--- src/rtl/fp16_add_seq_pkg.sv ---
// rtl/fp16_add_seq_pkg.sv - shared FSM states and FP16 constants for the sequential adder
package fp16_add_seq_pkg;

  typedef enum logic [2:0] {
    S_IDLE,
    S_CHECK,
    S_ALIGN,
    S_ADD,
    S_NORM,
    S_ROUND,
    S_DONE
  } state_t;

  localparam logic [4:0]  EXP_MAX     = 5'b11111;
  localparam logic [15:0] QNAN_CANCEL = 16'h7FFF;
  localparam int          BIAS        = 15;
  localparam int          SIG_W       = 14;

endpackage

--- src/rtl/fp16_special_check.sv ---
// rtl/fp16_special_check.sv - NaN/inf/zero operand classification and result selection
module fp16_special_check
  import fp16_add_seq_pkg::*;
(
  input  logic [15:0] a,
  input  logic [15:0] b,
  output logic [15:0] result,
  output logic        hit
);

  logic a_nan, b_nan, a_inf, b_inf, a_zero, b_zero;
  logic [9:0] min_mant;

  assign a_nan  = (a[14:10] == EXP_MAX) && (a[9:0] != 10'd0);
  assign b_nan  = (b[14:10] == EXP_MAX) && (b[9:0] != 10'd0);
  assign a_inf  = (a[14:10] == EXP_MAX) && (a[9:0] == 10'd0);
  assign b_inf  = (b[14:10] == EXP_MAX) && (b[9:0] == 10'd0);
  assign a_zero = (a[14:0] == 15'd0);
  assign b_zero = (b[14:0] == 15'd0);
  assign min_mant = (a[9:0] < b[9:0]) ? a[9:0] : b[9:0];

  // Priority order matters: a NaN beats an inf, an inf beats a zero
  always_comb begin
    result = 16'h0000;
    hit    = 1'b1;
    if (a_nan && b_nan)      result = {a[15], EXP_MAX, min_mant};
    else if (a_nan)          result = a;
    else if (b_nan)          result = b;
    else if (a_inf && b_inf) result = (a[15] == b[15]) ? a : QNAN_CANCEL;
    else if (a_inf)          result = a;
    else if (b_inf)          result = b;
    else if (a_zero)         result = b;
    else if (b_zero)         result = a;
    else                     hit    = 1'b0;
  end

endmodule

--- src/rtl/fp16_add_seq.sv ---
// rtl/fp16_add_seq.sv - multi-cycle FP16 adder: check, align, add, normalise, round
module fp16_add_seq
  import fp16_add_seq_pkg::*;
(
  input  logic        clk,
  input  logic        rst,
  input  logic        start,
  input  logic [15:0] a,
  input  logic [15:0] b,
  output logic [15:0] result,
  output logic        done,
  output logic        busy,
  output logic        exc_flag
);

  state_t             state;
  logic [15:0]        a_r, b_r;
  logic               sign_r, sub_r, zero_r;
  logic [5:0]         exp_r;
  logic [SIG_W-1:0]   sig_r, sig_small;

  logic [15:0]        spec_result;
  logic               spec_hit;

  fp16_special_check u_special (
    .a      (a_r),
    .b      (b_r),
    .result (spec_result),
    .hit    (spec_hit)
  );

  // Subnormals behave as exponent 1 with a cleared hidden bit
  logic [4:0]       a_exp, b_exp, big_exp, small_exp, diff;
  logic [SIG_W-1:0] a_sig, b_sig, big_sig, small_sig, shifted, lost;
  logic             a_ge;

  assign a_exp     = (a_r[14:10] == 5'd0) ? 5'd1 : a_r[14:10];
  assign b_exp     = (b_r[14:10] == 5'd0) ? 5'd1 : b_r[14:10];
  assign a_sig     = {(a_r[14:10] != 5'd0), a_r[9:0], 3'b000};
  assign b_sig     = {(b_r[14:10] != 5'd0), b_r[9:0], 3'b000};
  assign a_ge      = (a_r[14:0] >= b_r[14:0]);
  assign big_exp   = a_ge ? a_exp : b_exp;
  assign small_exp = a_ge ? b_exp : a_exp;
  assign big_sig   = a_ge ? a_sig : b_sig;
  assign small_sig = a_ge ? b_sig : a_sig;
  assign diff      = big_exp - small_exp;

  always_comb begin
    lost    = '0;
    shifted = '0;
    if (diff >= 5'd14) begin
      shifted = {{(SIG_W-1){1'b0}}, |small_sig};
    end else begin
      lost       = small_sig & ~({SIG_W{1'b1}} << diff);
      shifted    = small_sig >> diff;
      shifted[0] = shifted[0] | (|lost);
    end
  end

  logic [SIG_W:0] sum;
  assign sum = sub_r ? ({1'b0, sig_r} - {1'b0, sig_small})
                     : ({1'b0, sig_r} + {1'b0, sig_small});

  // Round-to-nearest-even on guard/round/sticky; sig_r[3] is the result LSB
  logic        round_up, rnd_hid;
  logic [11:0] rnd;
  logic [5:0]  rnd_exp;
  logic [9:0]  rnd_man;
  logic [15:0] packed_res;

  assign round_up = sig_r[2] & (sig_r[1] | sig_r[0] | sig_r[3]);
  assign rnd      = {1'b0, sig_r[13:3]} + {11'd0, round_up};

  always_comb begin
    rnd_exp = exp_r;
    rnd_man = rnd[9:0];
    rnd_hid = rnd[10];
    if (rnd[11]) begin
      rnd_exp = exp_r + 6'd1;
      rnd_man = 10'd0;
      rnd_hid = 1'b1;
    end
    if (zero_r)
      packed_res = 16'h0000;
    else if (rnd_exp >= 6'd31)
      packed_res = {sign_r, EXP_MAX, 10'd0};
    else
      packed_res = {sign_r, (rnd_hid ? rnd_exp[4:0] : 5'd0), rnd_man};
  end

  assign done = (state == S_DONE);
  assign busy = (state != S_IDLE);

  always_ff @(posedge clk or posedge rst) begin
    if (rst) begin
      state     <= S_IDLE;
      a_r       <= '0;
      b_r       <= '0;
      sign_r    <= 1'b0;
      sub_r     <= 1'b0;
      zero_r    <= 1'b0;
      exp_r     <= '0;
      sig_r     <= '0;
      sig_small <= '0;
      result    <= 16'h0000;
      exc_flag  <= 1'b0;
    end else begin
      case (state)
        S_IDLE: begin
          if (start) begin
            a_r   <= a;
            b_r   <= b;
            state <= S_CHECK;
          end
        end
        S_CHECK: begin
          if (spec_hit) begin
            result   <= spec_result;
            exc_flag <= 1'b1;
            state    <= S_DONE;
          end else begin
            state <= S_ALIGN;
          end
        end
        S_ALIGN: begin
          sign_r    <= a_ge ? a_r[15] : b_r[15];
          sub_r     <= a_r[15] ^ b_r[15];
          exp_r     <= {1'b0, big_exp};
          sig_r     <= big_sig;
          sig_small <= shifted;
          state     <= S_ADD;
        end
        S_ADD: begin
          zero_r <= (sum == '0);
          if (sum[SIG_W]) begin
            sig_r <= {sum[SIG_W:2], sum[1] | sum[0]};
            exp_r <= exp_r + 6'd1;
          end else begin
            sig_r <= sum[SIG_W-1:0];
          end
          state <= S_NORM;
        end
        S_NORM: begin
          if (!zero_r && !sig_r[SIG_W-1] && exp_r > 6'd1) begin
            sig_r <= sig_r << 1;
            exp_r <= exp_r - 6'd1;
          end else begin
            state <= S_ROUND;
          end
        end
        S_ROUND: begin
          result   <= packed_res;
          exc_flag <= 1'b0;
          state    <= S_DONE;
        end
        S_DONE:  state <= S_IDLE;
        default: state <= S_IDLE;
      endcase
    end
  end

endmodule

--- config.mk ---
export PLATFORM = asap7
export DESIGN_NAME = fp16_add_seq
export DESIGN_NICKNAME = d
export VERILOG_FILES = /design/src/rtl/fp16_add_seq_pkg.sv /design/src/rtl/fp16_special_check.sv /design/src/rtl/fp16_add_seq.sv
export SDC_FILE = /design/constraint.sdc
export NUM_CORES = 1
export LEC_CHECK = 0
export BUFFER_PORTS_ARGS = -buffer_cell BUFx2_ASAP7_75t_R
export CORE_MARGIN = 2
export CORE_UTILIZATION = 65
export CORNER = WC
export CTS_BUF_LIST = BUFx4_ASAP7_75t_R BUFx8_ASAP7_75t_R
export DETAILED_ROUTE_END_ITERATION = 8
export MAX_ROUTING_LAYER = M5
export PLACE_DENSITY = 0.86
export SLEW_MARGIN = 20
export SYNTH_ARGS = -nofsm -noshare
export SYNTH_HDL_FRONTEND = slang
export SYNTH_SLANG_ARGS = --single-unit
--- constraint.sdc ---
# times in ps, capacitances in fF
create_clock -name clk -period 2540 [get_ports clk]
set_input_delay 254 -clock clk [delete_from_list [all_inputs] [get_ports clk]]
set_output_delay 254 -clock clk [all_outputs]
set_load 0.5 [all_outputs]
Word level (Yosys, flattened, before mapping). Cells that the tools add are included.

Add/sub/neg operators: 6. $lt $le $gt $ge: 5. Equality and inequality tests: 14. Shift operators: 2. Muxes and demuxes: 47. Bitwise gates (word level): 8. Reduce and logical (&&, ||, !) cells: 32.

Operators with widths (count): 16-bit two-way mux (11); 14-bit two-way mux (5); 15-bit zero test (3); 14-bit one-hot mux with 3 select lines (1); 16-bit one-hot mux with 2 select lines (1); 15-bit two-way mux (2); 14-bit OR reduction (2); 5-bit two-way mux (5); 10-bit zero test (2); 10-bit two-way mux (2); 10-bit nonzero test (2); 6-bit two-way mux (3); 3-bit one-hot mux with 6 select lines (1); 6-bit one-hot mux with 3 select lines (1); 14-bit by 14-bit adder with 15-bit output (1); 15-bit greater-or-equal comparator (1); 14-bit by 14-bit subtractor with 15-bit output (1); 14-bit bitwise AND (1); 14-bit inverter (1); 14-bit by 5-bit << shifter with 14-bit output, first input constant (1); 14-bit by 5-bit right shift with 14-bit output (1); 11-bit by 1-bit adder with 12-bit output (1); 1-bit two-way mux (11); 5-bit equality test, second input constant (2); 26 further kinds (52).

Flip-flop bits (word level): 89. Bits of input ports: 35. Output and inout port bits: 19. Word-level logic and storage cells: 125.

Longest topological paths before layout. Gate-level depths: netlist of the first run.

Word-level depth: 11. Gate-level depth with buffers: 17. Mapped depth without buffers: 16.

By module. A second synthesis of the first run with hierarchy kept.

Cell total of the unflattened synthesis: 1122. Area total of the unflattened synthesis: 139.676 um2.

Modules (own cells, without submodules): fp16_add_seq (times used 1, cells each 968, area each 122.428 um2, sequential area each 33.738 um2); fp16_special_check (times used 1, cells each 154, area each 17.248 um2, sequential area each 0.000 um2).

Least setup slack after synthesis of the first run. Ideal clock, no wire load.

Path kind: register to register. Start point: register sig_small[0]. End point: register zero_r. Setup time: 39.4 ps. Arrival time: 816.3 ps. Required time: 2500.6 ps. Setup slack: 1684.3 ps. Stages on the path, launching flop included: 18. Path buffers: 1. Clock period less this slack: 855.7 ps. Path through: DFFASRHQNx1 -> BUFx2 -> INVx1 -> NAND2x1 -> XNOR2x2 -> FAx1 -> INVx1 -> FAx1 -> AO31x2 -> AO222x2 -> AND3x1 -> OR5x1 -> AND4x1 -> MAJx2 -> MAJx2 -> XNOR2x2 -> OR4x1 -> OAI21x1.

Word-level cells in the longest chain between the ends: 3. Elaborated cells between the ends (all ways): 4. Those cells by class: 2 x add/sub; 1 x mux; 1 x reduce/logical.

RTL lines: start: declaration (RTL line fp16_add_seq.sv:20) `logic [SIG_W-1:0] sig_r, sig_small;`; start signal: assignment (RTL line fp16_add_seq.sv:130) `sig_small <= shifted;`; 14-bit by 14-bit adder with 15-bit output or 14-bit by 14-bit subtractor with 15-bit output (tied branches) (RTL line fp16_add_seq.sv:62, fp16_add_seq.sv:61); 15-bit two-way mux * (RTL line fp16_add_seq.sv:61) `assign sum = sub_r ? ({1'b0, sig_r} - {1'b0, sig_small})`; 15-bit zero test * (RTL line fp16_add_seq.sv:134) `zero_r <= (sum == '0);`; end signal: assignment (RTL line fp16_add_seq.sv:134); end: declaration (RTL line fp16_add_seq.sv:18) `logic sign_r, sub_r, zero_r;`.

Mark *: on every way between the ends. The rest lies on a longest branch, timed or not. A chain may end at the register's enable or synchronous reset.

Worst setup path after layout of the first run.
Start point: register sub_r. End point: register exp_r[4].

Word-level cells in the longest chain between the ends: 3.

RTL lines: start: declaration (RTL line fp16_add_seq.sv:18); start signal: assignment (RTL line fp16_add_seq.sv:127) `sub_r <= a_r[15] ^ b_r[15];`; 15-bit two-way mux (RTL line fp16_add_seq.sv:61); 2-bit != test (no source line); 3-bit AND reduction (no source line); end signal: assignment (RTL line fp16_add_seq.sv:128) `exp_r <= {1'b0, big_exp};`; end signal: assignment (RTL line fp16_add_seq.sv:137) `exp_r <= exp_r + 6'd1;`; end signal: assignment (RTL line fp16_add_seq.sv:146) `exp_r <= exp_r - 6'd1;`; end: declaration (RTL line fp16_add_seq.sv:19) `logic [5:0] exp_r;`.

No other way between the ends.

==> results of run 1 <==
[area by class of cell]
type,count,area (µm²)
multi-input cells,832,89.5
fillers,1130,60.4
flip-flops and latches,89,33.7
repair buffers,60,4.52
inverters,97,4.29
tie cells,89,3.89
well taps,104,3.03
clock buffers,10,1.02
clock inverters,6,0.525
[state kept, by name (all words and copies together), names as in the netlist]
| signal | cells |
|---|---|
| a_r | 16 |
| b_r | 16 |
| result | 16 |
| sig_r | 14 |
| sig_small | 14 |
| exp_r | 6 |
| state | 3 |
| exc_flag | 1 |
| sign_r | 1 |
| sub_r | 1 |
| zero_r | 1 |
[worst min-delay path by stage]
| stage | cells past startpoint | endpoint | slack (ps) | startpoint |
|---|---|---|---|---|
| final | 1 | result[15] | 84 | result[15] |
| after global routing | 1 | result[0] | 87 | result[0] |
| after CTS | 1 | result[13] | 85 | result[13] |
| after detailed placement | 1 | result[13] | 84 | result[13] |
| after global placement | 1 | result[15] | 84 | result[15] |
| after floorplan | 1 | result[0] | 81 | result[0] |
[kinds of logic after synthesis]
kind of cell	count (synthesis)
other	1
AO/OA/AOI/OAI	444
XOR/XNOR	49
buffers and inverters	195
adder cells (fa/ha/maj)	12
flip-flops	89
AND/OR/NAND/NOR	327
[worst max-delay path: stages (launching register included)]
cell,delay (ps)
DFFASRHQNx1,150
INVx1,82
BUFx6f,52
BUFx6f,33
OR3x1,48
AND5x1,68
OR4x1,33
AO21x1,42
OA211x2,50
OA21x2,40
AOI211x1,88
NAND2x1,143
AO21x1,85
AOI21x1,28
OAI22x1,27
[Yosys cell counts (all sizes together) (9+ instances only)]
| cell | number |
|---|---|
| AND2 | 48 |
| AND3 | 42 |
| AND4 | 23 |
| AND5 | 14 |
| AO21 | 137 |
| AO22 | 11 |
| AO221 | 9 |
| AO32 | 11 |
| AOI21 | 38 |
| BUF | 98 |
| DFFASRHQN | 89 |
| INV | 97 |
| MAJ | 10 |
| NAND2 | 75 |
| NOR2 | 33 |
| OA21 | 107 |
| OA211 | 56 |
| OA222 | 11 |
| OAI21 | 24 |
| OR2 | 22 |
| OR3 | 42 |
| OR4 | 11 |
| OR5 | 11 |
| XNOR2 | 41 |
[per-layer routing]
metal	track usage	vias up	routed length, µm	share of wire
M3	0.228	993	1610	0.51
M4	0.0251	75	418	0.13
M6	-	0	0	0
M1	-	4073	-	-
M2	0.249	6030	1060	0.34
M5	0.0143	0	52	0.017
M7	-	-	0	0
[through the flow]
| step | instance area, µm² | hold slack (ps) | worst slack (ps) | std cells | utilization |
|---|---|---|---|---|---|
| after CTS | 140 | 84.5 | 1540 | 1287 | 0.699 |
| after global placement | 139 | 84.3 | 1550 | 1269 | 0.690 |
| final | 140 | 83.6 | 1531 | 1287 | 0.699 |
| after detailed placement | 139 | 84.0 | 1546 | 1271 | 0.692 |
| after global routing | 140 | 87.3 | 1497 | 1287 | 0.699 |
| after floorplan | 139 | 80.7 | 1684 | 1205 | - |
==> flow_metrics.tcl, run 1 <==
set metrics [dict create \
    endpoint "exp_r[4]" \
    cts_tree "built" \
    firstDrtPassIters 5 \
    synth_top_cell_by_area "DFFASRHQNx1" \
    cts_root_buf "BUFx4" \
    crit_type "register to register" \
    first_global_vias 9533 \
    setup-violations-final 0 \
    syn_avg_cell_area_um2 0.121 \
    synth_comb_area_leader "compound AO/OA/AOI/OAI gates" \
    min_path_type "register to register" \
    r2r_slack_ps 1531 \
    slew-limit-headroom 0.221 \
    core-area_um2 201 \
    start_util 0.670 \
    period_needed_ps 1009 \
    period_share 0.397 \
    postCtsHoldBufs 0 \
    io_buffers 53 \
    layout_commonest_cell "AO21x1" \
    clk_latency_ps 101 \
    viasPerCell 8.68 \
    synth_compound_area_frac 0.368 \
    most-common-layout-cells "AO21x1, OA21x2, INVx1" \
    rsz0062_at_grt "false" \
    yosysUniqueCellTypes 40 \
    ys_seq_area_frac 0.250 \
    crit_arrival_ps 1073 \
    drc 0 \
    synth_xor_area_frac 0.0583 \
    drt_iter0_drc 337 \
    dieArea_um2 338 \
    die_w_um 18.4 \
    fmax_mhz 991 \
    tns_ps 0 \
    grt-ovfl-total 0 \
    grt_usage 0.139 \
    yosys-top-cells-area "DFFASRHQNx1, AO21x1, OA21x2, BUFx2, XNOR2x2" \
    dpl.hpwl_mm 2.39 \
    cp-end-kind "register" \
    cts-resized-gates 0 \
    worstPathRequired_ps 2604 \
    diodes 0 \
    vias 11200 \
    crit_fanout 14 \
    row_count 52 \
    wire_per_inst_um 2.43 \
    synthFlopType "DFFASRHQNx1" \
    cts_sinks 89 \
    antenna_left 0 \
    place_congestion 0.723 \
    syn_area_um2 135 \
    synthArstFlopShare 1.00 \
    hold_viol 0 \
    area_delta_synth_final_pct 4.30 \
    cts_setup_buffers 0 \
    synth_fa_ha_area_frac 0.0128 \
    htree_levels 3 \
    status "complete, no violations" \
    slew_viol_final 0 \
    final_layout_size_suffix_gt1_frac 0.338 \
    nNetsFinal 1215 \
    clk_pin_slew_ps 46 \
    numCtsBuffers 9 \
    totalWireLength_mm 3.13 \
    synth-seq-cells 89 \
    yosys_warnings 1 \
    grt_pass1_wl_mm 4.85 \
    clockBufferDepth 2 \
    worstMarginPinSlew_ps 249 \
    die_h_um 18.4 \
    reg2regPathDepth 14 \
    synth_top_area_frac 0.250 \
    drv_cap 0 \
    grt_max_degree 62 \
    synth_cells 1117 \
    crit_start "sub_r" \
    critical_path.reg2reg.startpoint "sub_r" \
    fin_skew_ps 9.99 \
    synth-simple-area-share 0.225 \
    start_kind "register" \
    ios 54 \
    worstReg2RegEnd "exp_r[4]" \
]
Power of run 1 is left out: the tool's default activity adds up to more than one toggle a clock period on the data nets, which glitch-free logic cannot reach.
==> run 2: changes to the inputs <==
--- a/config.mk
+++ b/config.mk
@@ -7,12 +7,12 @@
 export LEC_CHECK = 0
 export BUFFER_PORTS_ARGS = -buffer_cell BUFx2_ASAP7_75t_R
 export CORE_MARGIN = 2
-export CORE_UTILIZATION = 65
+export CORE_UTILIZATION = 64
 export CORNER = WC
 export CTS_BUF_LIST = BUFx4_ASAP7_75t_R BUFx8_ASAP7_75t_R
 export DETAILED_ROUTE_END_ITERATION = 8
 export MAX_ROUTING_LAYER = M5
-export PLACE_DENSITY = 0.86
+export PLACE_DENSITY = 0.85
 export SLEW_MARGIN = 20
 export SYNTH_ARGS = -nofsm -noshare
 export SYNTH_HDL_FRONTEND = slang
==> constraint.sdc (replaced) <==
# times in ps, capacitances in fF
create_clock -name clk -period 1035 [get_ports clk]
set_input_delay 103.5 -clock clk [delete_from_list [all_inputs] [get_ports clk]]
set_output_delay 103.5 -clock clk [all_outputs]
set_load 0.5 [all_outputs]
==> flow_metrics.tcl, run 2 (synthesis results as in run 1) <==
set metrics [dict create \
    grt-ovfl-total 0 \
    tns_ps 0 \
    rsz0062_at_grt "false" \
    busiest_layer "M2" \
    wire_per_inst_um 2.46 \
    htree_levels 3 \
    clk_pin_slew_ps 44 \
    period_needed_ps 942 \
    die_w_um 18.5 \
    grt_pass1_wl_mm 4.93 \
    period_share 0.911 \
    start_kind "register" \
    most-common-layout-cells "AO21x1, OA21x2, INVx1" \
    final_layout_size_suffix_gt1_frac 0.342 \
    ios 54 \
    design_area_um2 141 \
    core-area_um2 206 \
    firstDrtPassIters 5 \
    dpl.hpwl_mm 2.44 \
    layout_commonest_cell "AO21x1" \
    cp-end-kind "register" \
    place_congestion 0.713 \
    setup-violations-final 0 \
    vias 11200 \
    worstMarginPinSlew_ps 247 \
    crit_fanout 20 \
    grt_max_degree 51 \
    io_buffers 53 \
    postCtsHoldBufs 0 \
    critPathMostFrequentCell "AO221x1" \
    cts_sinks 89 \
    diodes 0 \
    slew-limit-headroom 0.227 \
    nFillCells 1112 \
    drc 0 \
    numCtsBuffers 9 \
    top_regs "a_r: 16 flops, b_r: 16 flops, result: 16 flops" \
    grt.m3_usage 0.228 \
    status "complete, no violations" \
    dieArea_um2 343 \
    slew_viol_final 0 \
    cts_tree "built" \
    grt_usage 0.141 \
    cts-resized-gates 0 \
    crit_arrival_ps 1012 \
    cpMaxStageDelayCell "DFFASRHQNx1" \
    fin_skew_ps 7.59 \
    viasPerCell 8.68 \
    worstPathRequired_ps 1105 \
    clk_latency_ps 100 \
    grt_util_m2 0.247 \
    row_count 53 \
    die_h_um 18.5 \
    hold_viol 0 \
    path_cells "XNOR2x2, AND4x1, AND5x1, NAND3x1, AOI21x1, OR2x2, AO221x1, AND3x1, OA211x2, AND2x2, OA21x2, AO221x1" \
    crit_type "register to register" \
    area_delta_synth_final_pct 4.68 \
    drt_iter0_drc 335 \
    fmax_mhz 1060 \
    final_util 0.683 \
    cts_setup_buffers 0 \
    max_stage_delay_ps 139 \
    first_global_vias 9499 \
    start_util 0.653 \
    cts_root_buf "BUFx4" \
    grtUsagem4 0.0313 \
    min_path_type "input port to register" \
    antenna_left 0 \
    totalWireLength_mm 3.18 \
    clockBufferDepth 2 \
    drv_cap 0 \
    nNetsFinal 1222 \
    place_area_um2 139 \
]
-- run 2: worst max-delay path, delay by kind of cell, from the launching register on --
kind                      cells  cell delay, ps
and+or+nand+nor               6             374
DFF                           1             139
AOI/OAI and AO/OA             5             313
xor gates and xnor gates      1              81
-- run 2: final timing paths --
check / slack (ps) / cells past startpoint / end / from
setup / recovery: 93 / 12 / sig_small[3] / a_r[11]
hold reg to reg: 83 / 1 / result[11] / result[11]
max in group asynchronous: 823 / 3 / sig_small[9] / rst
hold / removal: 29 / 3 / a_r[12] / a[12]
min in group asynchronous: 29 / 2 / result[13] / rst
setup reg to reg: 93 / 12 / sig_small[3] / a_r[11]
-- run 2: area by class of cell --
cell class / instances / area (µm²) / share of cell area
tap: 106 / 3.09 / 0.0219
timing repair buffer: 67 / 4.90 / 0.0347
clock inverter: 5 / 0.496 / 0.00352
multi-input combinational: 832 / 89.5 / 0.635
inverter: 97 / 4.29 / 0.0304
clock buffer: 11 / 1.12 / 0.00796
sequential: 89 / 33.7 / 0.239
tie: 89 / 3.89 / 0.0276
-- run 2: per-stage QoR --
stage          instances  setup slack [ps]  hold WS [ps]
4_1_cts             1296               106          25.2
6_report            1296              92.6          29.0
2_1_floorplan       1205               179          80.7
5_1_grt             1296              71.0          20.7
3_5_place_dp        1280               112          84.3
3_3_place_gp        1280               126          83.2
-- run 2: per-layer routing --
layer  wire, µm  part of all wire
M2         1060              0.33
M3         1610              0.51
M6            0                 0
M7            0                 0
M5           75             0.024
M4          443              0.14
Power of run 2 is left out for the same reason.
==> run 3: changes to the inputs <==
--- a/config.mk
+++ b/config.mk
@@ -7,12 +7,12 @@
 export LEC_CHECK = 0
 export BUFFER_PORTS_ARGS = -buffer_cell BUFx2_ASAP7_75t_R
 export CORE_MARGIN = 2
-export CORE_UTILIZATION = 64
+export CORE_UTILIZATION = 47
 export CORNER = WC
 export CTS_BUF_LIST = BUFx4_ASAP7_75t_R BUFx8_ASAP7_75t_R
 export DETAILED_ROUTE_END_ITERATION = 8
 export MAX_ROUTING_LAYER = M5
-export PLACE_DENSITY = 0.85
+export PLACE_DENSITY = 0.66
 export SLEW_MARGIN = 20
 export SYNTH_ARGS = -nofsm -noshare
 export SYNTH_HDL_FRONTEND = slang
==> constraint.sdc (replaced) <==
# times in ps, capacitances in fF
create_clock -name clk -period 1035 [get_ports clk]
set_input_delay 103.5 -clock clk [delete_from_list [all_inputs] [get_ports clk]]
set_output_delay 103.5 -clock clk [all_outputs]
set_load 10 [all_outputs]
==> flow_metrics.tcl, run 3 (synthesis results as in run 1) <==
set metrics [dict create \
    ios 54 \
    wl_m4_um 370 \
    numCtsBuffers 9 \
    min_path_type "input port to register" \
    cpMaxStageDelayCell "DFFASRHQNx1" \
    dp_slack_ps 139 \
    wire_per_inst_um 2.56 \
    worstMarginPinSlew_ps 236 \
    cts_root_buf "BUFx4" \
    wl_m3_mm 1.70 \
    worstPathRequired_ps 1106 \
    viasPerCell 8.35 \
    cts_sinks 89 \
    rsz0062_at_grt "false" \
    clockBufferDepth 2 \
    cts_setup_buffers 0 \
    critPathMostFrequentCell "AO221x1" \
    m2Wirelength_mm 1.29 \
    final_util 0.507 \
    drc 0 \
    tns_ps 0 \
    period_share 0.885 \
    row_count 62 \
    clk_latency_ps 100 \
    nNetsFinal 1244 \
    grt-ovfl-total 0 \
    core-area_um2 282 \
    place_area_um2 142 \
    fmax_mhz 1090 \
    period_needed_ps 916 \
    cts-resized-gates 0 \
    setup-violations-final 0 \
    firstDrtPassIters 4 \
    grt_usage 0.120 \
    grt_pass1_wl_mm 5.21 \
    layout_commonest_cell "AO21x1" \
    grt_max_degree 52 \
    cp-end-kind "register" \
    diodes 0 \
    place_congestion 0.727 \
    path_cells "XNOR2x2, AND4x1, AND5x1, NAND3x1, AOI21x1, OR2x2, AO221x1, AND3x1, OA211x2, AND2x2, OA21x2, AO221x1" \
    area_delta_synth_final_pct 6.26 \
    r2r_slack_ps 119 \
    postCtsHoldBufs 0 \
    cts_tree "built" \
    final_layout_size_suffix_gt1_frac 0.354 \
    die_w_um 20.9 \
    dpl.hpwl_mm 2.64 \
    crit_buf_inv 0 \
    first_global_vias 9492 \
    hold_viol 0 \
    vias 11200 \
    start_util 0.478 \
    most-common-layout-cells "AO21x1, OA21x2, INVx1" \
    slew-limit-headroom 0.262 \
    io_buffers 53 \
    crit_type "register to register" \
    crit_arrival_ps 987 \
    antenna_left 0 \
    max_stage_delay_ps 138 \
    start_kind "register" \
    fin_skew_ps 8.15 \
    status "complete, no violations" \
    totalWireLength_mm 3.43 \
    drt_iter0_drc 365 \
    clk_pin_slew_ps 45 \
    htree_levels 3 \
    cp_top_family "simple AND/OR/NAND/NOR gates" \
    crit_fanout 22 \
    slew_viol_final 0 \
    timing.final.ws_setup_ps 119 \
    die_h_um 20.9 \
    top_regs "a_r: 16 flops, b_r: 16 flops, result: 16 flops" \
    drv_cap 0 \
    design_area_um2 143 \
    dieArea_um2 438 \
]
## run 3: cell types whose count changed in the layout (fill, tap and decap cells not counted), sizes merged
cell / before / now
BUF: 78 / 99
INV: 102 / 103
## run 3: through the flow
step / instances / hold WS, ps
floorplan: 1205 / 80.7
global placement: 1320 / 84.1
detailed placement: 1320 / 84.2
CTS: 1336 / 25.2
global route: 1336 / 21.3
finish: 1336 / 27.3
## run 3: metal layers
metal,up-vias,part of all wire,track usage
M1,4131,-,-
M2,6231,0.38,0.222
M3,717,0.50,0.189
M4,75,0.11,0.0221
M5,0,0.018,0.0131
M6,0,0,-
M7,-,0,-
## run 3: final cells by class
class | instances | area (µm²)
tie | 89 | 3.89
multi-input combinational | 832 | 89.5
clock buffer | 10 | 1.09
tap | 124 | 3.62
clock inverter | 6 | 0.510
timing repair buffer | 89 | 6.52
sequential | 89 | 33.7
inverter | 97 | 4.29
fill | 1548 | 139
## run 3: worst paths after layout
path,from,endpoint,cells past startpoint
setup / recovery,a_r[11],sig_small[3],12
hold / removal,a[12],a_r[12],3
setup reg to reg,a_r[11],sig_small[3],12
hold reg to reg,result[13],result[13],1
max in group asynchronous,rst,sig_small[11],3
min in group asynchronous,rst,a_r[14],2
## run 3: tightest hold or removal path, stage by stage
cell	delay [ps]
BUFx2	24
NOR2x1	16
AOI21x1	12
Power of run 3 is left out for the same reason.
